<file path="src/rtl/eau_pkg.sv">
`default_nettype none
// =====================================================================
// Package  : eau_pkg
// Brief    : Shared lane-geometry helpers, controller state encoding and
//            the trimux beat record.
// Revision : 1.0
// =====================================================================
package eau_pkg;

    function automatic int calc_bs(input int bsw);
        return 1 << bsw;
    endfunction

    function automatic int calc_ww(input int bsw);
        return 8 - bsw + 1;
    endfunction

    localparam int C_BSW = 5;
    localparam int C_BS  = calc_bs(C_BSW);
    localparam int C_WW  = calc_ww(C_BSW);

    localparam logic [1:0] C_ST_IDLE = 2'd0;
    localparam logic [1:0] C_ST_SCAN = 2'd1;
    localparam logic [1:0] C_ST_EMIT = 2'd2;

    typedef enum logic [1:0] {
        ST_IDLE = C_ST_IDLE,
        ST_SCAN = C_ST_SCAN,
        ST_EMIT = C_ST_EMIT
    } trimux_ctrl_state_e;

    typedef struct packed {
        logic [C_BSW:0]                 num;
        logic [C_BS-1:0][C_WW-1:0]      len;
        logic [C_BS-1:0][C_BSW-1:0]     pos;
        logic [C_BS-1:0][C_BSW-1:0]     psum;
        logic                           last;
    } trimux_beat_t;

endpackage
`default_nettype wire

</file>
<file path="src/rtl/trimux_ctrl_stats.sv">
`default_nettype none
// =====================================================================
// Module   : trimux_ctrl_stats
// Brief    : Wrapping 32-bit beat and vector handshake counters.
// Revision : 1.0
// =====================================================================
module trimux_ctrl_stats (
    input  logic        clk,
    input  logic        rst_n,
    input  logic        vec_fire,
    input  logic        beat_fire,
    output logic [31:0] stat_beats,
    output logic [31:0] stat_vecs
);

    logic [31:0] r_beats;
    logic [31:0] r_vecs;

    always_ff @(posedge clk or negedge rst_n) begin
        if (!rst_n) begin
            r_beats <= '0;
            r_vecs  <= '0;
        end else begin
            if (beat_fire) r_beats <= r_beats + 32'd1;
            if (vec_fire)  r_vecs  <= r_vecs + 32'd1;
        end
    end

    assign stat_beats = r_beats;
    assign stat_vecs  = r_vecs;

endmodule
`default_nettype wire

</file>
<file path="src/rtl/trimux_ctrl.sv">
`default_nettype none
// =====================================================================
// Module   : trimux_ctrl
// Brief    : Splits a descriptor vector into prefix-summed beats for trimux.
//            Counters are built only when TRIMUX_CTRL_STATS_EN is defined.
// Revision : 1.0
// =====================================================================
module trimux_ctrl
    import eau_pkg::*;
#(
    parameter  int VLEN = 256,
    parameter  int BSW  = C_BSW,
    localparam int BS   = calc_bs(BSW),
    localparam int WW   = calc_ww(BSW)
) (
    input  logic           clk,
    input  logic           rst_n,
    input  logic           in_valid,
    output logic           in_ready,
    input  logic [BSW:0]   in_num,
    input  logic [WW-1:0]  in_len [BS],
    input  logic [BSW-1:0] in_pos [BS],
    output logic           out_valid,
    input  logic           out_ready,
    output logic [BSW:0]   out_num,
    output logic [WW-1:0]  out_len [BS],
    output logic [BSW-1:0] out_pos [BS],
    output logic [BSW-1:0] out_psum [BS],
    output logic           out_last,
    output logic [31:0]    stat_beats,
    output logic [31:0]    stat_vecs
);

    // Wide enough that sum + len never wraps before the fit compare.
    localparam int                  C_SUMW    = ((BSW + 1 > WW) ? BSW + 1 : WW) + 1;
    localparam logic [C_SUMW-1:0]   C_SUM_MAX = C_SUMW'(BS - 1);
    localparam logic [BSW:0]        C_ONE     = 1;

    // The beat record is sized for the package lane geometry.
    if ((BSW != C_BSW) || ((VLEN % BS) != 0)) begin : g_cfg_chk
        $error("trimux_ctrl: unsupported lane configuration");
    end

    trimux_ctrl_state_e  r_state;
    trimux_ctrl_state_e  w_state_nxt;

    logic [BSW:0]        r_num;
    logic [WW-1:0]       r_len [BS];
    logic [BSW-1:0]      r_pos [BS];
    logic [BSW:0]        r_cnt;
    logic [BSW:0]        r_k;
    logic [C_SUMW-1:0]   r_sum;
    trimux_beat_t        r_beat;

    logic [BSW-1:0]      w_eidx;
    logic [BSW-1:0]      w_kidx;
    logic [WW-1:0]       w_elen;
    logic [C_SUMW-1:0]   w_new_sum;
    logic                w_fit;
    logic                w_final;

    assign w_eidx    = r_cnt[BSW-1:0];
    assign w_kidx    = r_k[BSW-1:0];
    assign w_elen    = r_len[w_eidx];
    assign w_new_sum = r_sum + C_SUMW'(w_elen);
    assign w_fit     = (w_new_sum <= C_SUM_MAX);
    assign w_final   = ((r_cnt + C_ONE) == r_num);

    always_ff @(posedge clk or negedge rst_n) begin
        if (!rst_n) r_state <= ST_IDLE;
        else        r_state <= w_state_nxt;
    end

    always_comb begin
        w_state_nxt = r_state;
        case (r_state)
            ST_IDLE: if (in_valid && (in_num != '0)) w_state_nxt = ST_SCAN;
            ST_SCAN: if (!w_fit || w_final)          w_state_nxt = ST_EMIT;
            ST_EMIT: if (out_ready)                  w_state_nxt = r_beat.last ? ST_IDLE : ST_SCAN;
            default:                                 w_state_nxt = ST_IDLE;
        endcase
    end

    always_comb begin
        in_ready  = 1'b0;
        out_valid = 1'b0;
        case (r_state)
            ST_IDLE: in_ready  = 1'b1;
            ST_EMIT: out_valid = 1'b1;
            default: ;
        endcase
    end

    always_ff @(posedge clk or negedge rst_n) begin
        if (!rst_n) begin
            r_num  <= '0;
            r_cnt  <= '0;
            r_k    <= '0;
            r_sum  <= '0;
            r_beat <= '0;
            for (int i = 0; i < BS; i++) begin
                r_len[i] <= '0;
                r_pos[i] <= '0;
            end
        end else begin
            case (r_state)
                ST_IDLE: begin
                    if (in_valid) begin
                        r_num <= in_num;
                        r_cnt <= '0;
                        r_k   <= '0;
                        r_sum <= '0;
                        for (int i = 0; i < BS; i++) begin
                            r_len[i] <= in_len[i];
                            r_pos[i] <= in_pos[i];
                        end
                    end
                end
                ST_SCAN: begin
                    if (w_fit) begin
                        r_beat.len[w_kidx]  <= w_elen;
                        r_beat.pos[w_kidx]  <= r_pos[w_eidx];
                        r_beat.psum[w_kidx] <= w_new_sum[BSW-1:0];
                        r_beat.num          <= r_k + C_ONE;
                        r_beat.last         <= w_final;
                        r_k                 <= r_k + C_ONE;
                        r_cnt               <= r_cnt + C_ONE;
                        r_sum               <= w_new_sum;
                    end else begin
                        // Rejected element stays at r_cnt and opens the next beat.
                        r_beat.num  <= r_k;
                        r_beat.last <= 1'b0;
                    end
                end
                ST_EMIT: begin
                    if (out_ready && !r_beat.last) begin
                        r_k   <= '0;
                        r_sum <= '0;
                    end
                end
                default: ;
            endcase
        end
    end

    assign out_num  = r_beat.num;
    assign out_last = r_beat.last;

    for (genvar i = 0; i < BS; i++) begin : g_slot
        assign out_len[i]  = r_beat.len[i];
        assign out_pos[i]  = r_beat.pos[i];
        assign out_psum[i] = r_beat.psum[i];
    end

`ifdef TRIMUX_CTRL_STATS_EN
    trimux_ctrl_stats u_stats (
        .clk        (clk),
        .rst_n      (rst_n),
        .vec_fire   (in_valid && in_ready),
        .beat_fire  (out_valid && out_ready),
        .stat_beats (stat_beats),
        .stat_vecs  (stat_vecs)
    );
`else
    assign stat_beats = '0;
    assign stat_vecs  = '0;
`endif

endmodule
`default_nettype wire
</file>
<file path="config.mk">
export PLATFORM = ihp-sg13g2
export DESIGN_NAME = trimux_ctrl
export DESIGN_NICKNAME = d
export VERILOG_FILES = /design/src/rtl/eau_pkg.sv /design/src/rtl/trimux_ctrl_stats.sv /design/src/rtl/trimux_ctrl.sv
export SDC_FILE = /design/constraint.sdc
export NUM_CORES = 1
export LEC_CHECK = 0
export BUFFER_PORTS_ARGS = -buffer_cell sg13g2_buf_4
export CAP_MARGIN = 15
export CELL_PAD_IN_SITES_DETAIL_PLACEMENT = 1
export CELL_PAD_IN_SITES_GLOBAL_PLACEMENT = 1
export CORE_MARGIN = 20
export CORE_UTILIZATION = 49
export DETAILED_ROUTE_END_ITERATION = 10
export PLACE_DENSITY_LB_ADDON = 0.1
export RECOVER_POWER = 50
export SLEW_MARGIN = 20
export SYNTH_ARGS = -nofsm -noshare
export SYNTH_HDL_FRONTEND = slang
export SYNTH_SLANG_ARGS = --single-unit
</file>
<file path="constraint.sdc">
create_clock -name clk -period 6.2 [get_ports clk]
set_clock_uncertainty 0.15 [all_clocks]
set_input_delay 0.62 -clock clk [delete_from_list [all_inputs] [get_ports clk]]
set_output_delay 0.62 -clock clk [all_outputs]
set_load 0.005 [all_outputs]
</file>
==> tab_implementation.tex, run 1 <==
\begin{tabular}{lr}
\hline
Metric & Value \\
\hline
\multicolumn{2}{l}{\textbf{Logic synthesis}} \\
Main flop type after synthesis & dfrbpq\_1 \\
Largest cells by area after synthesis & dfrbpq\_1 (63\%), mux2\_1 (13\%), mux4\_1 (5.1\%), o21ai\_1 (5.0\%), nand2\_1 (4.0\%) \\
Fraction of the yosys area taken by sequential cells & 0.628 \\
Number of distinct library cells after synthesis & 39 \\
Register bit total from synthesis & 770 \\
Area share of the leading cell type in the synthesized netlist & 0.628 \\
Cell accounting for the most synthesized area & dfrbpq\_1 \\
Ys Warns & 1 \\
Number of standard cells after synthesis & around 2500 \\
Avg Cell Area, Syn & roughly 24 um\^{}2 \\
Top cells by instance count after synthesis & dfrbpq\_1 (770), mux2\_1 (443), nand2\_1 (330) \\
Combined area of all synthesized cells & approximately 60000 um\^{}2 \\
Most frequent cell after synthesis & dfrbpq\_1 \\
\multicolumn{2}{l}{\textbf{Layout}} \\
Final non-filler cell area & around 76000 um\^{}2 \\
Number of fillers in the final layout & around 6500 \\
Area delta synth->final & 26.4\% \\
Fraction of layout cells with a size suffix above 1 & 0.124 \\
Final Instance Count excl. Fillers & around 3500 \\
Count of antenna diodes in the layout & 0 \\
Share of the core filled with cells in the final layout & 0.631 \\
Final layout net count & between 3000 and 4000 \\
\multicolumn{2}{l}{\textbf{STA}} \\
Setup TNS after final layout & 0 ps \\
Number of max-fanout violations in the final report & 1 \\
Unrepaired setup endpoints after global routing & no \\
Maximum frequency from static timing analysis & 0.220 GHz \\
Final count of hold timing violations & 0 \\
Time the final worst path needs with I/O delays and setup & 4540 ps \\
Period Utilization, post-route & 0.732 \\
Setup violation total in the final timing report & 0 \\
Final Hold Slack & roughly 130 ps \\
Minimum setup slack in the final design & about 1700 ps \\
Relative max-transition margin & 0.613 \\
Final number of max-transition violations & 0 \\
Actual slew at the worst max-slew pin & 970 ps \\
\multicolumn{2}{l}{\textbf{Floorplan}} \\
Number of placement rows & a little over 90 \\
Initial cell density of the core & 0.499 \\
Core area & roughly 120000 um\^{}2 \\
Total I/O pin count & around 820 \\
Area of the die & 152000 um\^{}2 \\
Chip height & $\sim$390 um \\
Number of tap cells inserted & 0 \\
Die X & around 390 um \\
\multicolumn{2}{l}{\textbf{Power and ir drop}} \\
Post-route total power & 20.0 mW \\
Total net switching power & roughly 5.7 mW \\
Fraction of power spent switching nets & 0.283 \\
Static leakage & 3090 nW \\
Maximum vdd drop & between 0.006 and 0.007 V \\
Clock Power Share & 0.227 \\
Cell area power density & 264 nW/um\^{}2 \\
Part of the total power dissipated in sequential elements & 0.477 \\
Power share of the combinational group & 0.297 \\
Internal power contribution & 14.4 mW \\
\multicolumn{2}{l}{\textbf{Worst setup path}} \\
Class of the most critical setup path & reg2reg \\
Most repeated library cell on the critical path & buf\_1 \\
Worst-path fanout max & 8 \\
Kind of start point of the critical path & register \\
Start of the worst register-to-register path & r\_cnt[0]\$\_DFFE\_PN0P\_ \\
Critical path arrival & roughly 4600 ps \\
Reg2reg end & out\_pos[91]\$\_DFFE\_PN0P\_ \\
Cell class contributing the biggest share of worst-path delay & buffers and inverters \\
Worst path cell trace & buf\_1 > buf\_1 > buf\_1 > mux4\_1 > mux2\_1 > a22oi\_1 > a21o\_1 > a21oi\_2 > a221oi\_1 > o21ai\_1 > a22oi\_1 > buf\_1 > buf\_1 > buf\_1 > or4\_1 > buf\_1 > buf\_1 > buf\_1 > buf\_1 > nand2\_1 > o21ai\_1 \\
Depth of the most critical reg-to-reg path & 21 \\
Flop-to-flop setup slack & approximately 1700 ps \\
Required time of the worst setup path & 6260 ps \\
Buffers plus inverters on the worst setup path & 10 \\
Nature of the critical path endpoint & register \\
Highest cell delay on the worst timing path & 370 ps \\
Critical path's slowest cell & a22oi\_1 \\
\multicolumn{2}{l}{\textbf{Detailed routing}} \\
Initial detailed-routing violation count & 1310 \\
DRC viols & 0 \\
Vias per cell & 6.65 \\
Routed Antenna Nets & 0 \\
Vias post-DR & approximately 23000 \\
Post-Route WL & 163000 um \\
Wirelength per Cell & around 46 um \\
Detailed Routing Iterations Pass 1 & 5 \\
\multicolumn{2}{l}{\textbf{Run status}} \\
Violated checks & max-fanout violations \\
Run status & finished with violations \\
\multicolumn{2}{l}{\textbf{Place}} \\
Pre-CTS setup slack & 1700 ps \\
Final weighted congestion in routability-driven placement & 0.610 \\
Total half-perimeter wirelength after legalization and detailed placement & roughly 130000 um \\
Count of port buffers added during placement & about 750 \\
Cell area after placement & about 70000 um\^{}2 \\
Placed Instances & 3400 \\
\multicolumn{2}{l}{\textbf{Worst hold path}} \\
Endpoint with the worst hold slack & out\_pos[140]\$\_DFFE\_PN0P\_ \\
Hold Path Cell Cnt & 2 \\
Launch instance of the worst min-delay path & out\_pos[140]\$\_DFFE\_PN0P\_ \\
Worst min-delay path category & reg2reg \\
\multicolumn{2}{l}{\textbf{GRT}} \\
Initial antenna violation count & 0 \\
Number of global-route vias before repair & around 25000 \\
Overall Global Routing Usage & 0.136 \\
Global-route wire length before repair & 231000 um \\
Maximum number of pins on one net before global-route repair & 17 \\
GR Overflow Total & 0 \\
\multicolumn{2}{l}{\textbf{CTS}} \\
Clock net sink count & a little under 800 \\
Maximum level of the CTS H-tree & 4 \\
Post-CTS setup buffer count & 0 \\
Longest Clk Path Bufs & 3 \\
Number of buffers inserted for hold repair after clock tree synthesis & 0 \\
TritonCTS clock tree & built \\
Clock root buffer & buf\_16 \\
Number of buffers added by the clock tree synthesis step & 114 \\
Post\_cts resized & 0 \\
Clock slew seen by the registers of the worst setup and hold paths & 20 ps \\
Worst skew pair latency & roughly 350 ps \\
\multicolumn{2}{l}{\textbf{Flow run}} \\
\# Max-Cap Violations & 0 \\
\hline
\end{tabular}
worst max-delay path by stage:
stage	startpoint	cells past startpoint	slack [ps]	end
after CTS	r_cnt[0]$_DFFE_PN0P_	21	1730	out_pos[91]$_DFFE_PN0P_
after global placement	r_cnt[0]$_DFFE_PN0P_	21	1930	out_pos[91]$_DFFE_PN0P_
after floorplan	r_cnt[3]$_DFFE_PN0P_	16	3730	out_len[120]$_DFFE_PN0P_
after global routing	r_cnt[0]$_DFFE_PN0P_	21	1370	out_pos[91]$_DFFE_PN0P_
final	r_cnt[0]$_DFFE_PN0P_	21	1660	out_pos[91]$_DFFE_PN0P_
after detailed placement	r_cnt[0]$_DFFE_PN0P_	21	1700	out_pos[91]$_DFFE_PN0P_
placed cells by master, fill, tap and decap left out, drive strengths merged, types with 3 or more instances in the layout:
master and instances:
or3 5, o21ai 329, nand3 10, and2 13, mux4 80, xnor2 17, or4 20, inv 19
nand2b 10, tielo 64, nor4 9, and3 5, a22oi 6, buf 919, nor3 18, a21oi 35
nor2b 10, nand2 331, nand3b 3, dlygate4sd2 339, dfrbpq 770, xor2 6, a21o 9, mux2 443
or2 5, nor2 50
cell families (layout without fill, tap and decap cells):
logic type             count (synthesis)  after routing  share of synthesized area
multiplexers                         523            523                      0.185
buffers and inverters                319           1277                     0.0567
other                                  1             64                   0.000121
XOR/XNOR                              23             23                    0.00556
AND/OR/NAND/NOR                      492            492                     0.0665
AO/OA/AOI/OAI                        381            381                     0.0585
flip-flops                           770            770                      0.628
final cells by class:
type | instances | area [um^2] | area share
Multi-Input combinational cell | 1419 | 18900 | 0.249
Tie cell | 64 | 464 | 0.00612
Inverter | 19 | 105 | 0.00139
Timing Repair Buffer | 1128 | 12800 | 0.169
Sequential cell | 770 | 37700 | 0.497
Clock buffer | 130 | 5900 | 0.0777
power by group through the flow:
stage,Combinational [mW],Clock [mW],Sequential (mW)
6_report,5.94,4.54,9.55
4_1_cts,6.14,4.55,9.60
3_3_place_gp,5.98,0,9.61
5_1_grt,6.44,4.72,9.67
3_5_place_dp,6.09,0,9.64
2_1_floorplan,3.57,0,9.30
tightest hold or removal path: cells and delay by family (launching register included):
family | cells | cell delay [ps]
DFF | 1 | 170
and+or+nand+nor | 1 | 30
AOI/OAI and AO/OA | 1 | 40
sequential cells by signal, summed over array words and instances (netlist names):
name,cells
out_psum,160
out_len,128
r_sum,7
r_len,128
r_pos,160
r_k,6
r_num,6
out_num,6
out_last,1
out_pos,160
r_cnt,6
r_state,2
per-layer routing:
metal	track usage	vias to the layer above	wire [um]
Metal2	0.329	11742	86200
Metal4	0.00344	2	3670
Metal5	0	-	13
Metal3	0.221	410	73600
Metal1	-	11333	-
Power figures use the tool's default switching activity.
==> run 2: changes to the inputs <==
Settings changed: CORE_UTILIZATION 49 to 45.
Clock period 6.2 ns to 4.7 ns, I/O delays scaled along.
==> run 2 against run 1 <==
Against the previous run: flip-flop and latch count unchanged; critical endpoint is now out_psum[33]$_DFFE_PN0P_; sequential power up 32%; the flow still finishes with violations (max-fanout violations); register-to-register slack worse by 960 ps; critical path depth down 2; total power up 32%; wire length up 0.29%; utilization down 5.0 points.
==> tab_implementation.tex, run 2 (synthesis gave the netlist of run 1 again) <==
\begin{tabular}{lr}
\hline
Metric & Value \\
\hline
\multicolumn{2}{l}{\textbf{Place}} \\
Placed Instances & $\sim$3400 \\
Final weighted congestion in routability-driven placement & a little over 0.6 \\
Total half-perimeter wirelength after legalization and detailed placement & 134000 um \\
Count of port buffers added during placement & 754 \\
Pre-CTS setup slack & 751 ps \\
\multicolumn{2}{l}{\textbf{Layout}} \\
Final layout net count & roughly 3800 \\
Share of the core filled with cells in the final layout & 0.581 \\
Area delta synth->final & 26.7\% \\
Leading cell type in the layout, fill and taps excluded & dfrbpq\_1 \\
Fraction of layout cells with a size suffix above 1 & 0.126 \\
Final Instance Count excl. Fillers & between 3000 and 4000 \\
Highest-count cells in the layout ignoring fill and taps & dfrbpq\_1 (770), buf\_1 (500), mux2\_1 (443) \\
\multicolumn{2}{l}{\textbf{CTS}} \\
Maximum level of the CTS H-tree & 4 \\
Number of buffers added by the clock tree synthesis step & about 110 \\
Clock root buffer & buf\_16 \\
Clock net sink count & 770 \\
Post-CTS setup buffer count & 0 \\
Number of buffers inserted for hold repair after clock tree synthesis & 0 \\
Post\_cts resized & 0 \\
Worst skew pair latency & about 350 ps \\
Longest Clk Path Bufs & 3 \\
TritonCTS clock tree & built \\
Clock slew seen by the registers of the worst setup and hold paths & 30 ps \\
\multicolumn{2}{l}{\textbf{Power and ir drop}} \\
Part of the total power dissipated in sequential elements & 0.475 \\
Internal power contribution & between 15 and 20 mW \\
Power share of the combinational group & 0.299 \\
Maximum vdd drop & $\sim$0.017 V \\
Cell area power density & 348 nW/um\^{}2 \\
Post-route total power & roughly 26 mW \\
Clock Power Share & 0.226 \\
Fraction of power spent switching nets & 0.284 \\
Static leakage & roughly 3700 nW \\
Total net switching power & about 7.5 mW \\
\multicolumn{2}{l}{\textbf{Detailed routing}} \\
Routed Antenna Nets & 0 \\
Wirelength per Cell & between 40 and 50 um \\
Vias per cell & 6.49 \\
DRC viols & 0 \\
Initial detailed-routing violation count & approximately 1200 \\
Detailed Routing Iterations Pass 1 & 4 \\
Post-Route WL & about 160000 um \\
Vias post-DR & 23044 \\
\multicolumn{2}{l}{\textbf{Worst setup path}} \\
Critical path's slowest cell & buf\_1 \\
Highest cell delay on the worst timing path & roughly 280 ps \\
Most repeated library cell on the critical path & buf\_1 \\
Start of the worst register-to-register path & r\_cnt[2]\$\_DFFE\_PN0P\_ \\
Worst path cell trace & buf\_2 > buf\_1 > buf\_1 > mux4\_1 > mux2\_1 > and3\_1 > nor4\_2 > a21oi\_2 > a221oi\_1 > o21ai\_1 > a22oi\_1 > buf\_1 > buf\_1 > or4\_1 > buf\_1 > buf\_1 > buf\_1 > nand2\_1 > o21ai\_1 \\
Required time of the worst setup path & between 4000 and 5000 ps \\
Buffers plus inverters on the worst setup path & 8 \\
Worst setup startpoint & r\_cnt[2]\$\_DFFE\_PN0P\_ \\
Kind of start point of the critical path & register \\
Critical path arrival & 4050 ps \\
Worst-path fanout max & 8 \\
Class of the most critical setup path & reg2reg \\
Nature of the critical path endpoint & register \\
Cell class contributing the biggest share of worst-path delay & buffers and inverters \\
\multicolumn{2}{l}{\textbf{STA}} \\
Actual slew at the worst max-slew pin & about 920 ps \\
Unrepaired setup endpoints after global routing & no \\
Relative max-transition margin & 0.633 \\
Maximum frequency from static timing analysis & roughly 0.25 GHz \\
Final count of hold timing violations & 0 \\
Number of max-fanout violations in the final report & 1 \\
Setup TNS after final layout & 0 ps \\
Period Utilization, post-route & 0.850 \\
Minimum setup slack in the final design & between 700 and 800 ps \\
Setup violation total in the final timing report & 0 \\
Final number of max-transition violations & 0 \\
Time the final worst path needs with I/O delays and setup & between 3000 and 4000 ps \\
\multicolumn{2}{l}{\textbf{Run status}} \\
Violated checks & max-fanout violations \\
Run status & finished with violations \\
\multicolumn{2}{l}{\textbf{GRT}} \\
Initial antenna violation count & 0 \\
GR Overflow Total & 0 \\
Number of global-route vias before repair & 25228 \\
Maximum number of pins on one net before global-route repair & 17 \\
Overall Global Routing Usage & 0.126 \\
Global-route wire length before repair & 231000 um \\
\multicolumn{2}{l}{\textbf{Flow run}} \\
\# Max-Cap Violations & 0 \\
\multicolumn{2}{l}{\textbf{Floorplan}} \\
Chip height & between 400 and 500 um \\
Number of tap cells inserted & 0 \\
Core area & 131000 um\^{}2 \\
Die X & about 410 um \\
Total I/O pin count & 819 \\
Number of placement rows & 95 \\
Initial cell density of the core & 0.459 \\
Area of the die & between 150000 and 200000 um\^{}2 \\
\multicolumn{2}{l}{\textbf{Worst hold path}} \\
Launch instance of the worst min-delay path & out\_psum[42]\$\_DFFE\_PN0P\_ \\
Worst min-delay path category & reg2reg \\
\hline
\end{tabular}
==> run 2: cell count changes in the layout (fill, tap and decap cells not counted) <==
| cell | change |
|---|---|
| antennanp | +1 |
| buf_2 | +9 |
| buf_4 | +1 |
| buf_1 | +9 |
| dlygate4sd2_1 | +1 |
==> run 2: stage by stage <==
| step | hold slack (ps) | cell area (um^2) |
|---|---|---|
| final | 131 | 76100 |
| after global routing | 66.0 | 76100 |
| after CTS | 80.0 | 76900 |
| after detailed placement | 129 | 71100 |
| after global placement | 124 | 71100 |
| after floorplan | 111 | 60500 |
==> run 2: metal layers <==
metal | vias to the layer above | wire [um] | track usage | share of wire
Metal2 | 11424 | 85400 | 0.299 | 0.52
Metal4 | 4 | 1970 | 0.000685 | 0.012
Metal5 | - | 145 | 0.000370 | 0.00088
Metal3 | 235 | 76400 | 0.214 | 0.47
Metal1 | 11381 | - | - | -
==> run 2: worst reg2reg max path: cells and delay by family, from the launching register on <==
kind | cells | stage delay, ps
compound gates | 5 | 810
buf+inv | 8 | 1560
flops | 1 | 230
mux | 2 | 370
simple gates | 4 | 710
==> run 2: final timing paths <==
| kind | cells after the start | endpoint | slack, ps |
|---|---|---|---|
| min in group asynchronous | 2 | r_pos[135]$_DFFE_PN0P_ | 530 |
| min | 2 | out_psum[42]$_DFFE_PN0P_ | 130 |
| max reg2reg | 19 | out_psum[33]$_DFFE_PN0P_ | 700 |
| min reg2reg | 2 | out_psum[42]$_DFFE_PN0P_ | 130 |
| max in group asynchronous | 7 | out_psum[130]$_DFFE_PN0P_ | 2470 |
| max | 19 | out_psum[33]$_DFFE_PN0P_ | 700 |
==> run 2: power by group through the flow <==
stage / sequential [mW] / combinational, mW / clock [mW]
after floorplan: 12.3 / 4.72 / 0
after global placement: 12.7 / 7.99 / 0
after detailed placement: 12.7 / 8.15 / 0
after CTS: 12.7 / 8.19 / 6.01
after global routing: 12.7 / 8.61 / 6.24
final: 12.6 / 7.92 / 6.00
==> run 2: area by class of cell <==
| cell class | instances | area, um^2 |
|---|---|---|
| multi-input combinational | 1419 | 18900 |
| inverter | 19 | 105 |
| clock buffer | 130 | 5900 |
| antenna | 1 | 5.44 |
| timing repair buffer | 1148 | 13000 |
| fill | 7416 | 54900 |
| tie | 64 | 464 |
| sequential | 770 | 37700 |
==> run 3: changes to the inputs <==
Settings changed: BUFFER_PORTS_ARGS -buffer_cell sg13g2_buf_4 to default, CORE_UTILIZATION 45 to 51, DONT_BUFFER_PORTS from default to 1.
==> run 3 against run 2 <==
Against the previous run: wire length shrank 10%; flip-flop and latch count is the same; highest routed layer unchanged; sequential power is essentially flat; critical endpoint is now out_psum[119]$_DFFE_PN0P_; worst setup slack lost 11 ps; via count shrank 13%; non-clock buffer count shrank 764; register-to-register slack is essentially flat; hold slack lost 55 ps; the flow still finishes with violations (max-fanout violations).
==> tab_implementation.tex, run 3 (synthesis gave the netlist of run 1 again) <==
\begin{tabular}{lr}
\hline
Metric & Value \\
\hline
\multicolumn{2}{l}{\textbf{CTS}} \\
Longest Clk Path Bufs & 3 \\
Clock root buffer & buf\_16 \\
Worst skew pair latency & approximately 350 ps \\
Number of buffers added by the clock tree synthesis step & about 110 \\
Maximum level of the CTS H-tree & 4 \\
Post-CTS setup buffer count & 0 \\
Post\_cts resized & 0 \\
Clock net sink count & 770 \\
TritonCTS clock tree & built \\
Clock slew seen by the registers of the worst setup and hold paths & 20 ps \\
Number of buffers inserted for hold repair after clock tree synthesis & 0 \\
\multicolumn{2}{l}{\textbf{Detailed routing}} \\
Initial detailed-routing violation count & $\sim$1100 \\
Vias per cell & 7.23 \\
Post-Route WL & 147000 um \\
Wirelength per Cell & 52.9 um \\
Vias post-DR & 20150 \\
Detailed Routing Iterations Pass 1 & 4 \\
DRC viols & 0 \\
Routed Antenna Nets & 0 \\
\multicolumn{2}{l}{\textbf{Floorplan}} \\
Core area & 117000 um\^{}2 \\
Chip height & roughly 380 um \\
Total I/O pin count & slightly above 800 \\
Area of the die & 147000 um\^{}2 \\
Die X & between 300 and 400 um \\
Number of placement rows & 90 \\
Number of tap cells inserted & 0 \\
Initial cell density of the core & 0.515 \\
\multicolumn{2}{l}{\textbf{STA}} \\
Final count of hold timing violations & 0 \\
Maximum frequency from static timing analysis & approximately 0.25 GHz \\
Relative max-transition margin & 0.710 \\
Unrepaired setup endpoints after global routing & no \\
Setup violation total in the final timing report & 0 \\
Final number of max-transition violations & 0 \\
Actual slew at the worst max-slew pin & between 700 and 800 ps \\
Number of max-fanout violations in the final report & 1 \\
Setup TNS after final layout & 0 ps \\
Period Utilization, post-route & 0.852 \\
Time the final worst path needs with I/O delays and setup & around 4000 ps \\
\multicolumn{2}{l}{\textbf{Flow run}} \\
\# Max-Cap Violations & 0 \\
\multicolumn{2}{l}{\textbf{Layout}} \\
Highest-count cells in the layout ignoring fill and taps & dfrbpq\_1 (770), mux2\_1 (443), buf\_1 (376) \\
Fraction of layout cells with a size suffix above 1 & 0.0520 \\
Share of the core filled with cells in the final layout & 0.565 \\
Final layout net count & 3070 \\
Leading cell type in the layout, fill and taps excluded & dfrbpq\_1 \\
Area delta synth->final & 9.76\% \\
Count of antenna diodes in the layout & 0 \\
\multicolumn{2}{l}{\textbf{Worst setup path}} \\
Class of the most critical setup path & reg2reg \\
Depth of the most critical reg-to-reg path & 19 \\
Critical path arrival & 4070 ps \\
Worst-path fanout max & 8 \\
Kind of start point of the critical path & register \\
Required time of the worst setup path & 4760 ps \\
Nature of the critical path endpoint & register \\
\multicolumn{2}{l}{\textbf{Power and ir drop}} \\
Fraction of power spent switching nets & 0.281 \\
Clock Power Share & 0.234 \\
Cell area power density & between 300 and 400 nW/um\^{}2 \\
Static leakage & roughly 3500 nW \\
Internal power contribution & 18.4 mW \\
Maximum vdd drop & 0.0103 V \\
Part of the total power dissipated in sequential elements & 0.500 \\
Power share of the combinational group & 0.266 \\
Total net switching power & about 7.2 mW \\
\multicolumn{2}{l}{\textbf{GRT}} \\
Maximum number of pins on one net before global-route repair & 61 \\
Overall Global Routing Usage & 0.126 \\
GR Overflow Total & 0 \\
Global-route wire length before repair & $\sim$200000 um \\
Initial antenna violation count & 0 \\
Number of global-route vias before repair & about 22000 \\
\multicolumn{2}{l}{\textbf{Place}} \\
Final weighted congestion in routability-driven placement & 0.611 \\
Count of port buffers added during placement & 0 \\
Total half-perimeter wirelength after legalization and detailed placement & $\sim$120000 um \\
\multicolumn{2}{l}{\textbf{Worst hold path}} \\
Worst min-delay path category & in2async \\
\multicolumn{2}{l}{\textbf{Run status}} \\
Violated checks & max-fanout violations \\
Run status & finished with violations \\
\hline
\end{tabular}
==> run 3: cell count changes in the layout (fill, tap and decap cells not counted), sizes merged <==
cell         previous run  this run
dlygate4sd3             0         1
buf                   938       513
antennanp               1         0
dlygate4sd2           340         0
==> run 3: critical path, cell delays in order (launching register included) <==
cell and delay, ps:
dfrbpq_1 300, buf_1 240, buf_1 210, mux4_1 190
mux4_1 190, nand2_1 40, and4_1 390, inv_1 230
a221oi_1 150, o21ai_1 150, a22oi_1 270, buf_1 190
buf_1 170, buf_1 180, or4_1 180, buf_1 140
buf_1 150, buf_1 180, nand2_1 100, o21ai_1 50
==> run 3: layout make-up <==
| class | instances | area, um^2 |
|---|---|---|
| inverter | 19 | 105 |
| tie | 64 | 464 |
| timing repair buffer | 384 | 2810 |
| fill | 6384 | 50700 |
| multi-input combinational | 1419 | 18900 |
| sequential | 770 | 37700 |
| clock buffer | 130 | 5900 |
==> run 3: power by group through the flow <==
stage,combinational (mW),sequential (mW),clock [mW]
after floorplan,4.72,12.3,0
after global placement,6.76,12.9,0
after detailed placement,6.89,12.9,0
after CTS,6.91,12.8,6.00
after global routing,7.46,13.0,6.23
final,6.82,12.8,5.98
==> run 3: stage by stage <==
step	setup slack, ps	power (mW)	cell area, um^2	hold WS, ps	instances
after floorplan	2230	17.0	60500	111	2572
after global placement	748	19.6	60100	127	2656
after detailed placement	637	19.8	60100	129	2656
after CTS	636	25.8	66000	24.1	2786
after global routing	380	26.7	65900	11.8	2786
final	694	25.6	65900	76.6	2786
==> run 3: worst paths after layout <==
kind / startpoint / end / slack [ps]
max: r_cnt[2]$_DFFE_PN0P_ / out_psum[119]$_DFFE_PN0P_ / 690
min: rst_n / r_pos[117]$_DFFE_PN0P_ / 80
max reg2reg: r_cnt[2]$_DFFE_PN0P_ / out_psum[119]$_DFFE_PN0P_ / 690
min reg2reg: r_sum[5]$_DFFE_PN0P_ / r_sum[5]$_DFFE_PN0P_ / 140
max in group asynchronous: rst_n / out_len[107]$_DFFE_PN0P_ / 2460
min in group clk: in_pos[2] / r_pos[2]$_DFFE_PN0P_ / 100
==> run 3: layer usage <==
| layer | up-vias | GRT usage | routed length (um) | part of all wire |
|---|---|---|---|---|
| Metal1 | 9861 | - | - | - |
| Metal2 | 10014 | 0.306 | 77800 | 0.53 |
| Metal3 | 263 | 0.207 | 67200 | 0.46 |
| Metal4 | 12 | 0.00273 | 2240 | 0.015 |
| Metal5 | - | 0 | 236 | 0.0016 |
